==> config.mk <==
export PLATFORM = ihp-sg13g2
export DESIGN_NAME = cpu_sequencer
export DESIGN_NICKNAME = d
export VERILOG_FILES = /design/src/rtl/cpu_pkg.sv /design/src/rtl/cpu_sequencer_pc_next.sv /design/src/rtl/cpu_sequencer.sv
export SDC_FILE = /design/constraint.sdc
export NUM_CORES = 1
export LEC_CHECK = 0
export ABC_AREA = 1
export BUFFER_PORTS_ARGS = -buffer_cell sg13g2_buf_2
export CAP_MARGIN = 20
export CORE_MARGIN = 20
export CORE_UTILIZATION = 48
export CTS_CLUSTER_DIAMETER = 100
export DETAILED_ROUTE_END_ITERATION = 10
export PLACE_DENSITY = 0.75
export SYNTH_ARGS = -nofsm -noshare
export SYNTH_HDL_FRONTEND = slang
export SYNTH_HIERARCHICAL = 1
export SYNTH_SLANG_ARGS = --single-unit
==> constraint.sdc <==
create_clock -name clk -period 1.3 [get_ports clk]
set_input_delay 0.13 -clock clk [delete_from_list [all_inputs] [get_ports clk]]
set_output_delay 0.13 -clock clk [all_outputs]
set_load 0.02 [all_outputs]
==> src/rtl/cpu_pkg.sv <==
// Shared definitions for the 16-bit CPU control path: datapath width,
// reset PC and the sequencer state encoding.
package cpu_pkg;

    localparam int WORD_W = 16;

    typedef enum logic [2:0] {
        IDLE  = 3'd0,
        FETCH = 3'd1,
        EXEC  = 3'd2,
        MEM   = 3'd3,
        WB    = 3'd4,
        HALT  = 3'd5
    } state_t;

    localparam logic [WORD_W-1:0] DEFAULT_RESET_PC = 16'h0000;

endpackage

==> src/rtl/cpu_sequencer_pc_next.sv <==
// Combinational next-PC selector used on the edge that leaves EXEC.
// HALT resumes at the following word; a taken jump ignores instruction length.
module pc_next
    import cpu_pkg::*;
(
    input  logic [WORD_W-1:0] pc,
    input  logic              is_halt,
    input  logic              is_jump,
    input  logic              jump_taken,
    input  logic [WORD_W-1:0] jump_target,
    input  logic              is_two_word,
    output logic [WORD_W-1:0] next_pc
);

    always_comb begin
        if (is_halt) begin
            next_pc = pc + WORD_W'(1);
        end else if (is_jump && jump_taken) begin
            next_pc = jump_target;
        end else if (is_two_word) begin
            next_pc = pc + WORD_W'(2);
        end else begin
            next_pc = pc + WORD_W'(1);
        end
    end

endmodule

==> src/rtl/cpu_sequencer.sv <==
// Multi-cycle instruction sequencer: owns the PC and retired counter and steps
// each instruction through FETCH, EXEC, optional MEM and WB.
module cpu_sequencer
    import cpu_pkg::*;
#(
    parameter logic [WORD_W-1:0] RESET_PC = DEFAULT_RESET_PC
) (
    input  logic              clk,
    input  logic              reset,
    input  logic              start,
    input  logic              hold,
    input  logic              is_two_word,
    input  logic              is_jump,
    input  logic              jump_taken,
    input  logic [WORD_W-1:0] jump_target,
    input  logic              is_load,
    input  logic              is_store,
    input  logic              is_halt,
    output logic [WORD_W-1:0] pc,
    output logic [WORD_W-1:0] instr_addr1,
    output logic [WORD_W-1:0] instr_addr2,
    output logic              ir_load,
    output logic              exec_en,
    output logic              data_en,
    output logic              data_wen,
    output logic              reg_wen,
    output logic              halted,
    output logic [2:0]        state,
    output logic [WORD_W-1:0] retired
);

    state_t            state_q, state_d;
    logic [WORD_W-1:0] pc_q, retired_q, pc_nxt;
    logic              store_q;
    logic              retire;

    pc_next u_pc_next (
        .pc          (pc_q),
        .is_halt     (is_halt),
        .is_jump     (is_jump),
        .jump_taken  (jump_taken),
        .jump_target (jump_target),
        .is_two_word (is_two_word),
        .next_pc     (pc_nxt)
    );

    // An instruction retires on the single unheld EXEC cycle.
    assign retire = (state_q == EXEC) && !hold;

    // NOTE: registers use non-blocking assignments so every flop samples
    // pre-edge values regardless of statement order.
    always_ff @(posedge clk) begin
        if (reset) begin
            state_q   <= IDLE;
            pc_q      <= RESET_PC;
            retired_q <= '0;
            store_q   <= 1'b0;
        end else begin
            state_q <= state_d;
            if (retire) begin
                pc_q      <= pc_nxt;
                retired_q <= retired_q + WORD_W'(1);
                store_q   <= is_store;
            end
        end
    end

    // NOTE: every output of this block is given a default first so no path
    // leaves a signal unassigned and infers a latch.
    always_comb begin
        state_d  = state_q;
        ir_load  = 1'b0;
        exec_en  = 1'b0;
        data_en  = 1'b0;
        data_wen = 1'b0;
        reg_wen  = 1'b0;
        halted   = 1'b0;
        unique case (state_q)
            IDLE: if (start) state_d = FETCH;
            FETCH: if (!hold) state_d = EXEC;
            EXEC: begin
                ir_load = !hold;
                exec_en = !hold;
                if (!hold) begin
                    if (is_halt)                  state_d = HALT;
                    else if (is_load || is_store) state_d = MEM;
                    else                          state_d = FETCH;
                end
            end
            MEM: begin
                // data_en stays up through a stall; only the write is masked.
                data_en  = 1'b1;
                data_wen = store_q && !hold;
                if (!hold) state_d = store_q ? FETCH : WB;
            end
            WB: begin
                reg_wen = !hold;
                if (!hold) state_d = FETCH;
            end
            HALT: begin
                halted = 1'b1;
                if (start) state_d = FETCH;
            end
            default: state_d = IDLE;
        endcase
    end

    assign pc          = pc_q;
    assign instr_addr1 = pc_q;
    assign instr_addr2 = pc_q + WORD_W'(1);
    assign retired     = retired_q;
    assign state       = state_q;

endmodule

==> flow_summary_export.csv, run 1 <==
group,metric,value,unit
run_status,status,"finished with violations",
global_routing,antenna_found_initial,0,
clock_tree,clock-root-buffer,"buf_4",
layout,antenna-diode-count,0,
synth,syn-instance-count,413,
die,floorplan.die_area,20200,um^2
critical_path,critical_path_required,1.17,ns
clock_tree,htree_num_levels,3,
sta,final.setup_skew,0.00463,ns
die,pin_count,99,
clock_tree,ctsHoldBuffers,0,
critical_path,crit_slowest_cell,"dfrbpq_2",
synth,synth_area_per_cell,12.1,um^2
sta,min_period_over_period,132,%
critical_path,crit_family,"buffers and inverters",
global_routing,grt_max_degree,9,
routing,route.antenna.remaining_nets,0,
routing,drt_drc_violations_left,0,
synth,yosysUniqueCellTypes,26,
critical_path,setup.reg_to_reg.worst_slack,-0.17,ns
place,globalplace.congestion,0.538,
layout,stdcell_area,7090,um^2
sta,max_freq,582,MHz
sta,fin_worst_hold_slack,0.0907,ns
place,placedInstanceArea,6640,um^2
job,max-cap-violations,0,
sta,timing.setup.tns,-3.06,ns
layout,layout.core_utilization,70.9,%
routing,via_count,3375,
sta,drv_fanout,0,
clock_tree,clock_sinks,36,
place,place_worst_setup_slack,-0.161,ns
layout,stdcell_count,645,
routing,drt_pre_antenna_iters,4,
routing,drt-vias-per-instance,5.23,
place,detailed_place_hpwl,10200,um
layout,areaGrowthSynthToFinish,41.7,%
sta,finalHoldViolations,0,
run_status,violated_checks,"negative setup slack",
synth,mapped_cell_area,5000,um^2
die,fp.dieH,142,um
hold_path,timing.hold.worst.class,"input pin to register",
sta,post_layout_worst_setup_margin,-0.418,ns
critical_path,cp_cell_sequence,"nand2_2, nor2_2, nand2_2, nor2_2, nand2_2, buf_2, buf_1, buf_1, buf_1, buf_1, buf_1, buf_1, buf_1, buf_2, xnor2_1, buf_2",
synth,synth_area_leader_cell,"dfrbpq_1",
clock_tree,cts_made_buffers,9,
synth,synth_largest_type_area_fraction,35.2,%
global_routing,first_pass_grt_wire_length,19900,um
critical_path,critical_path_arrival,1.59,ns
synth,ys_ff_latch,36,
global_routing,first_global_vias,3261,
sta,finalSetupViolCount,19,
layout,drive_above_1_share,26.8,%
critical_path,timing.critical_path.mode_cell,"buf_1",
synth,synthMostInstantiatedCell,"inv_1",
die,die_x,142,um
power_and_ir_drop,ir_drop,0.00736,V
routing,detail_route.wirelength,12800,um
clock_tree,cts_max_path_buffers,2,
clock_tree,worst_skew_pair.late_latency,0.22,ns
synth,synth_top_area_cells,"dfrbpq_1, a21oi_1, o21ai_1, inv_1, nor2_1",
die,area_of_the_core,10000,um^2
power_and_ir_drop,cellLeakagePower,215,nW
critical_path,worst-path-buf-inv,10,
sta,final_period_minus_worst_setup_slack,1.72,ns
synth,yosys_warnings,4,
layout,finish.net_count,667,
die,initial_core_util,50.0,%
synth,yosys-top-cells-count,"inv_1, a21oi_1, o21ai_1",
critical_path,start_kind,"register",
synth,synth_top_flop_cell,"dfrbpq_1",
sta,slew-limit-headroom,92.1,%
sta,number_of_max_slew_violations_in_the_final_report,0,
routing,number_of_design_rule_violations_left_by_the_first_detailed_router_iteration,241,
global_routing,aggregate_global_routing_overflow,0,
sta,unrepaired_setup_endpoints_after_global_routing,"yes",
synth,seq_area_frac_synth,35.2,%
die,nWellTaps,0,
critical_path,critPathMaxStageDelay,0.19,ns
clock_tree,clock_slew_at_reported_path_ffs,0.04,ns
critical_path,endpoint_kind,"output pin",
place,numPortBuffers,98,
sta,worst_slew_pin_slew,0.198,ns
clock_tree,tritoncts,"done",
power_and_ir_drop,total_power,3.74,mW
routing,routed_wire_length_per_instance,19.8,um
power_and_ir_drop,pwr_density_cell,527,nW/um^2
global_routing,overall_fraction_of_global_route_tracks_in_use,8.72,%
place,place.detailed.instances,604,
die,std_cell_rows,26,
critical_path,setup.worst_path.class,"register to output pin",
critical_path,worst-path-max-fanout,2,
## layout make-up
type	count	area, um^2
tie cells	36	261
clock inverters	4	21.8
multi-input cells	283	2740
fillers	536	2910
clock buffers	11	145
inverters	63	348
repair buffers	212	1800
flip-flops and latches	36	1780
## where the power goes
group	switching (mW)	internal (mW)
registers	0.0680	1.71
logic	0.868	0.536
clock network	0.282	0.280
total	1.22	2.52
## cell usage in the layout (no fill, tap or decap)
| cell | instances |
|---|---|
| buf_2 | 108 |
| buf_1 | 99 |
| inv_1 | 64 |
| a21oi_1 | 43 |
| o21ai_1 | 43 |
| nor2_1 | 38 |
| tiehi | 36 |
| nand2_1 | 32 |
| dfrbpq_1 | 29 |
| nand3_1 | 19 |
| xnor2_1 | 17 |
| nor3_1 | 16 |
| a22oi_1 | 14 |
| buf_4 | 14 |
| nand2_2 | 13 |
| nor2_2 | 13 |
| nor3_2 | 11 |
| dfrbpq_2 | 7 |
| nand2b_1 | 6 |
| nor2b_1 | 5 |
| xor2_1 | 4 |
| inv_2 | 3 |
| nand4_1 | 3 |
| nor2b_2 | 2 |
| buf_8 | 2 |
| a21o_1 | 2 |
| nand3b_1 | 1 |
| a221oi_1 | 1 |
## cell families (layout without fill, tap and decap cells)
kind of cell / Yosys count / after routing / synth area share [%]
xor gates and xnor gates: 21 / 21 / 6.09
DFF: 36 / 36 / 35.2
AOI/OAI and AO/OA: 103 / 103 / 19.4
buffers and inverters: 93 / 290 / 11.5
and+or+nand+nor: 159 / 159 / 27.6
other: 1 / 36 / 0.145
## path summary, 6_finish.rpt
path             startpoint               to  depth (start not counted)
max          instr_addr1[0]   instr_addr2[6]                         16
min                   reset       retired[2]                          2
max reg2reg  instr_addr1[1]  instr_addr1[12]                         12
min reg2reg      retired[5]       retired[5]                          2
## repair_timing
action	in CTS	in global routing
resized for setup	8	14
endpoints found under the setup margin	18	32
setup buffers	36	10
pin swaps	8	9
## sequential cells by signal, indices dropped and copies added, names as in the netlist
| register | flops |
|---|---|
| state | 3 |
| store_q | 1 |
| retired | 16 |
| instr_addr1 | 16 |
## layer usage
metal	up-vias	track usage, %	part of all wire [%]	routed length (um)
Metal1	1786	-	-	-
Metal2	1497	23.0	54	6870
Metal3	92	13.0	43	5480
Metal4	0	0.0940	3.5	454
Metal5	-	0	0	0
## worst register-to-register path: stages (launching register included)
cell,delay [ns]
dfrbpq_2,0.19
buf_2,0.12
nand2_1,0.07
nor2_2,0.10
nand3_1,0.13
buf_4,0.13
nor2_2,0.08
nand3_1,0.11
o21ai_1,0.11
a21oi_1,0.05
a21oi_1,0.09
o21ai_1,0.09
a21oi_1,0.07
No activity file was read; power rests on OpenSTA's default activity.
==> inputs of run 2 (changes only) <==
Settings changed: BUFFER_PORTS_ARGS -buffer_cell sg13g2_buf_2 to default, CORE_UTILIZATION 48 to 58, DONT_BUFFER_PORTS from default to 1.
==> run 2 against run 1 <==
The run still ends with negative setup slack unresolved; combinational power down 13%; utilization up 7.8 points; design area down 11%; non-clock buffer count down 85; sequential share of layout area up 3.0 points; clock skew up 0.0055 ns; clock power about the same; worst hold slack worse by 0.063 ns; flip-flop and latch count unchanged; power down 4.7%; fmax up 1.8%; critical path type unchanged.
==> flow_summary_export.csv, run 2 (synthesized netlist as in run 1, its figures left out) <==
group,metric,value,unit
routing,via_count,3101,
die,initial_core_util,62.1,%
layout,antenna-diode-count,0,
routing,detail_route.wirelength,11900,um
global_routing,aggregate_global_routing_overflow,0,
hold_path,whs_endpoint,"store_q",
sta,fin_worst_hold_slack,0.0278,ns
critical_path,reg2reg_depth,9,
clock_tree,cts_made_buffers,9,
critical_path,worst-path-buf-inv,9,
clock_tree,clock-root-buffer,"buf_4",
global_routing,antenna_found_initial,0,
global_routing,grt_max_degree,24,
die,pin_count,99,
clock_tree,worst_skew_pair.late_latency,0.23,ns
hold_path,timing.hold.worst.class,"input pin to register",
critical_path,setup.worst_path.class,"register to output pin",
sta,min_period_over_period,130,%
die,area_of_the_core,8050,um^2
critical_path,start_kind,"register",
routing,drt_drc_violations_left,0,
critical_path,critPathMaxStageDelay,0.19,ns
critical_path,worst-path-max-fanout,2,
critical_path,timing.rr.end,"instr_addr1[2]",
layout,stdcell_area,6340,um^2
place,globalplace.congestion,0.535,
global_routing,overall_fraction_of_global_route_tracks_in_use,8.97,%
critical_path,cp_cell_sequence,"nand2_2, nor2_2, nand2_2, nor2_2, nand2_2, nor2_2, buf_1, buf_1, buf_2, buf_1, buf_1, buf_1, buf_1, buf_1, xnor2_1, buf_2",
die,nWellTaps,0,
critical_path,setup.reg_to_reg.worst_slack,-0.12,ns
sta,final_period_minus_worst_setup_slack,1.69,ns
routing,routed_wire_length_per_instance,21.3,um
place,placedInstanceArea,5890,um^2
sta,worst_slew_pin_slew,0.332,ns
critical_path,endpoint_kind,"output pin",
routing,route.antenna.remaining_nets,0,
sta,post_layout_worst_setup_margin,-0.388,ns
layout,area.sequential,1780,um^2
sta,unrepaired_setup_endpoints_after_global_routing,"yes",
hold_path,hold_start,"is_store",
die,floorplan.die_area,17700,um^2
critical_path,timing.critical_path.mode_cell,"buf_1",
critical_path,crit_family,"buffers and inverters",
sta,finalHoldViolations,0,
clock_tree,cts_max_path_buffers,2,
routing,drt-vias-per-instance,5.54,
global_routing,first_global_vias,2780,
routing,drt_pre_antenna_iters,4,
clock_tree,clock_sinks,36,
layout,drive_above_1_share,17.5,%
layout,area_of_combinational_cells_with_multiple_inputs,2750,um^2
die,die_x,133,um
layout,finish.net_count,582,
die,fp.dieH,133,um
sta,number_of_max_slew_violations_in_the_final_report,0,
global_routing,first_pass_grt_wire_length,17900,um
place,numPortBuffers,0,
run_status,violated_checks,"negative setup slack",
sta,final.setup_skew,0.0101,ns
clock_tree,htree_num_levels,3,
critical_path,timing.rr.start,"instr_addr1[0]",
power_and_ir_drop,pwr_density_cell,562,nW/um^2
hold_path,hold_depth,2,
clock_tree,clock_slew_at_reported_path_ffs,0.04,ns
sta,drv_fanout,0,
power_and_ir_drop,cellLeakagePower,130,nW
layout,stdcell_count,560,
routing,number_of_design_rule_violations_left_by_the_first_detailed_router_iteration,210,
layout,most_common_library_cell_in_the_layout_ignoring_fill_and_taps,"buf_1",
sta,slew-limit-headroom,86.8,%
place,detailed_place_hpwl,9260,um
layout,final.fill_count,420,
layout,areaGrowthSynthToFinish,26.8,%
sta,finalSetupViolCount,26,
place,place_worst_setup_slack,-0.125,ns
critical_path,crit_slowest_cell,"dfrbpq_2",
die,std_cell_rows,23,
layout,layout_common_cells,"buf_1, inv_1, o21ai_1, a21oi_1, nor2_1",
clock_tree,tritoncts,"done",
critical_path,critical_path_required,1.17,ns
power_and_ir_drop,ir_drop,0.00667,V
place,place.detailed.instances,522,
run_status,status,"finished with violations",
sta,max_freq,592,MHz
job,max-cap-violations,0,
critical_path,critical_path_arrival,1.56,ns
==> run 2: cell types whose count changed in the layout (fill, tap and decap cells not counted), sizes merged <==
cell         before  now
buf             223  137
dlygate4sd3       0    1
==> run 2: what timing repair did <==
item                                    CTS  global route
pin swaps                                 5            13
setup buffers                            19             6
hold buffers                              1             0
endpoints found under the setup margin   27            38
hold endpoints to repair                 14             0
cloned                                    0             0
resized for setup                         7            28
==> run 2: area by class of cell <==
class	instances	area share, %
Multi-Input combinational cell	283	43.3
Timing Repair Buffer	127	16.3
Clock inverter	4	0.343
Clock buffer	11	2.29
Inverter	63	5.61
Sequential cell	36	28.0
Tie cell	36	4.12
==> run 2: power breakdown <==
part | switching (mW) | total, mW | internal (mW)
clock network | 0.284 | 0.565 | 0.280
logic | 0.829 | 1.22 | 0.395
registers | 0.0677 | 1.77 | 1.71
total | 1.18 | 3.56 | 2.38
==> run 2: stage by stage <==
step	util, %	setup TNS, ns	total power [mW]
floorplan	-	-0.942	2.62
global placement	73.2	-0.539	2.90
detailed placement	73.2	-1.19	2.93
CTS	77.3	-2.87	3.54
global route	78.8	-6.17	3.76
finish	78.8	-2.99	3.56
==> run 2: routing by layer <==
metal / vias up / wire length (um) / share of wire (%) / global-route usage (%)
Metal1: 1617 / - / - / -
Metal2: 1354 / 6430 / 54 / 24.5
Metal3: 127 / 4820 / 40 / 12.7
Metal4: 3 / 651 / 5.5 / 0.241
Metal5: - / 36 / 0.30 / 0
==> run 2: how the worst max path moves through the flow <==
stage / from / endpoint / slack, ns / cells past startpoint
global placement: instr_addr1[1] / instr_addr2[14] / -0.08 / 14
global route: instr_addr1[1] / instr_addr2[14] / -0.52 / 14
floorplan: instr_addr1[1] / instr_addr2[14] / -0.19 / 13
detailed placement: instr_addr1[1] / instr_addr2[14] / -0.12 / 14
finish: instr_addr1[1] / instr_addr2[7] / -0.39 / 16
CTS: instr_addr1[1] / instr_addr2[14] / -0.35 / 14
==> inputs of run 3 (changes only) <==
Settings changed: CORE_UTILIZATION 58 to 59, CTS_BUF_LIST from default to sg13g2_buf_8, PLACE_DENSITY 0.75 to 0.77.
==> run 3 against run 2 <==
The flow still finishes with violations (negative setup slack); first-iteration DRC count is 31% higher; global-route usage up 0.52 points; fmax grew 4.4%; via count is 0.42% lower; clock skew down 0.0059 ns; die area shrank 1.2%; critical path type unchanged; critical endpoint is now instr_addr2[14]; largest cell class unchanged.
==> flow_summary_export.csv, run 3 (synthesized netlist as in run 1, its figures left out) <==
group,metric,value,unit
die,std_cell_rows,23,
place,globalplace.congestion,0.525,
clock_tree,tritoncts,"done",
clock_tree,clock_slew_at_reported_path_ffs,0.03,ns
global_routing,first_pass_grt_wire_length,18700,um
die,initial_core_util,62.8,%
global_routing,overall_fraction_of_global_route_tracks_in_use,9.49,%
die,nWellTaps,0,
run_status,violated_checks,"negative setup slack",
layout,most_common_library_cell_in_the_layout_ignoring_fill_and_taps,"buf_1",
sta,min_period_over_period,124,%
clock_tree,cts_made_buffers,9,
die,area_of_the_core,7970,um^2
routing,detail_route.wirelength,12300,um
layout,antenna-diode-count,0,
die,pin_count,99,
power_and_ir_drop,pwr_density_cell,600,nW/um^2
routing,drt_drc_violations_left,0,
die,fp.dieH,132,um
layout,stdcell_count,554,
sta,number_of_max_slew_violations_in_the_final_report,0,
sta,finalHoldViolations,0,
layout,layout.core_utilization,80.1,%
routing,drt_pre_antenna_iters,4,
global_routing,antenna_found_initial,0,
sta,max_freq,619,MHz
critical_path,worst-path-max-fanout,3,
power_and_ir_drop,ir_drop,0.00837,V
clock_tree,htree_num_levels,3,
sta,slew-limit-headroom,86.7,%
sta,final.setup_skew,0.00420,ns
place,numPortBuffers,0,
layout,drive_above_1_share,17.7,%
sta,final_period_minus_worst_setup_slack,1.62,ns
place,detailed_place_hpwl,9390,um
global_routing,first_global_vias,2968,
sta,finalSetupViolCount,27,
die,die_x,132,um
critical_path,critical_path_required,1.17,ns
sta,unrepaired_setup_endpoints_after_global_routing,"yes",
clock_tree,ctsHoldBuffers,0,
routing,route.antenna.remaining_nets,0,
routing,drt-vias-per-instance,5.57,
hold_path,timing.hold.worst.class,"input pin to register",
clock_tree,clock-root-buffer,"buf_8",
power_and_ir_drop,cellLeakagePower,135,nW
global_routing,aggregate_global_routing_overflow,0,
critical_path,start_kind,"register",
clock_tree,worst_skew_pair.late_latency,0.17,ns
sta,post_layout_worst_setup_margin,-0.317,ns
job,max-cap-violations,0,
layout,finish.net_count,576,
layout,final.fill_count,350,
sta,drv_fanout,0,
routing,number_of_design_rule_violations_left_by_the_first_detailed_router_iteration,275,
routing,via_count,3088,
clock_tree,clock_sinks,36,
global_routing,grt_max_degree,24,
layout,areaGrowthSynthToFinish,27.6,%
routing,routed_wire_length_per_instance,22.3,um
clock_tree,cts_max_path_buffers,2,
place,place.detailed.instances,523,
sta,worst_slew_pin_slew,0.334,ns
critical_path,endpoint_kind,"output pin",
critical_path,critical_path_arrival,1.49,ns
critical_path,setup.worst_path.class,"register to output pin",
run_status,status,"finished with violations",
layout,layout_common_cells,"buf_1, inv_1, o21ai_1, a21oi_1, tiehi",
die,floorplan.die_area,17400,um^2
run 3: changes by cell type in the layout (fill, tap and decap cells not counted), moves of 2 or more:
| cell | before | now |
|---|---|---|
| nor2_1 | 38 | 35 |
| inv_1 | 62 | 65 |
| buf_8 | 1 | 11 |
| buf_2 | 27 | 23 |
| buf_4 | 14 | 3 |
| nor2_2 | 13 | 16 |
| buf_1 | 95 | 93 |
run 3: power breakdown:
group	internal [mW]	switching, mW
sequential	1.71	0.0687
clock	0.522	0.332
combinational	0.379	0.817
run 3: routing by layer:
| layer | track usage, % | wire length (um) |
|---|---|---|
| Metal5 | 0 | 8 |
| Metal3 | 13.9 | 5010 |
| Metal4 | 0.999 | 839 |
| Metal2 | 24.5 | 6480 |
run 3: repair_timing:
item,4_1_cts,5_1_grt
gates resized for setup,13,27
setup buffers,13,13
pin swaps,11,12
endpoints found under the setup margin,25,38
run 3: final timing paths:
path | from | to | slack [ns] | cells past startpoint
min | reset | retired[11] | 0.01 | 1
min reg2reg | store_q | store_q | 0.34 | 2
max | instr_addr1[1] | instr_addr2[14] | -0.32 | 14
max reg2reg | state[2] | retired[15] | -0.15 | 10
run 3: through the flow:
stage	cell area [um^2]	hold slack [ns]	setup TNS, ns	power [mW]	setup WS, ns
final	6380	0.0138	-2.76	3.83	-0.317
after global routing	6380	0.00648	-5.60	4.03	-0.445
after CTS	6280	0.0127	-2.12	3.80	-0.324
after detailed placement	5880	0.195	-1.02	2.92	-0.133
after global placement	5880	0.194	-0.570	2.89	-0.0846
after floorplan	5290	0.189	-0.942	2.62	-0.194
run 3: cell type report:
class,count,area [um^2],share of cell area [%]
Multi-Input combinational cell,283,2770,43.4
Sequential cell,36,1780,27.9
Timing Repair Buffer,121,974,15.3
Inverter,63,354,5.54
Tie cell,36,261,4.09
Clock buffer,9,212,3.32
Clock inverter,6,32.7,0.512
run 3: worst max-delay path: stages (launching register included):
cell and delay, ns:
dfrbpq_2 0.19, nand2_2 0.06, nor2_2 0.08, nand2_2 0.07, nor2_2 0.07, nand2_2 0.06, nor2_2 0.07, nand2_2 0.06
nor2_2 0.06, nand3_1 0.11, nor2_2 0.09, nand2_2 0.06, nor2_2 0.11, xnor2_1 0.12, buf_2 0.13
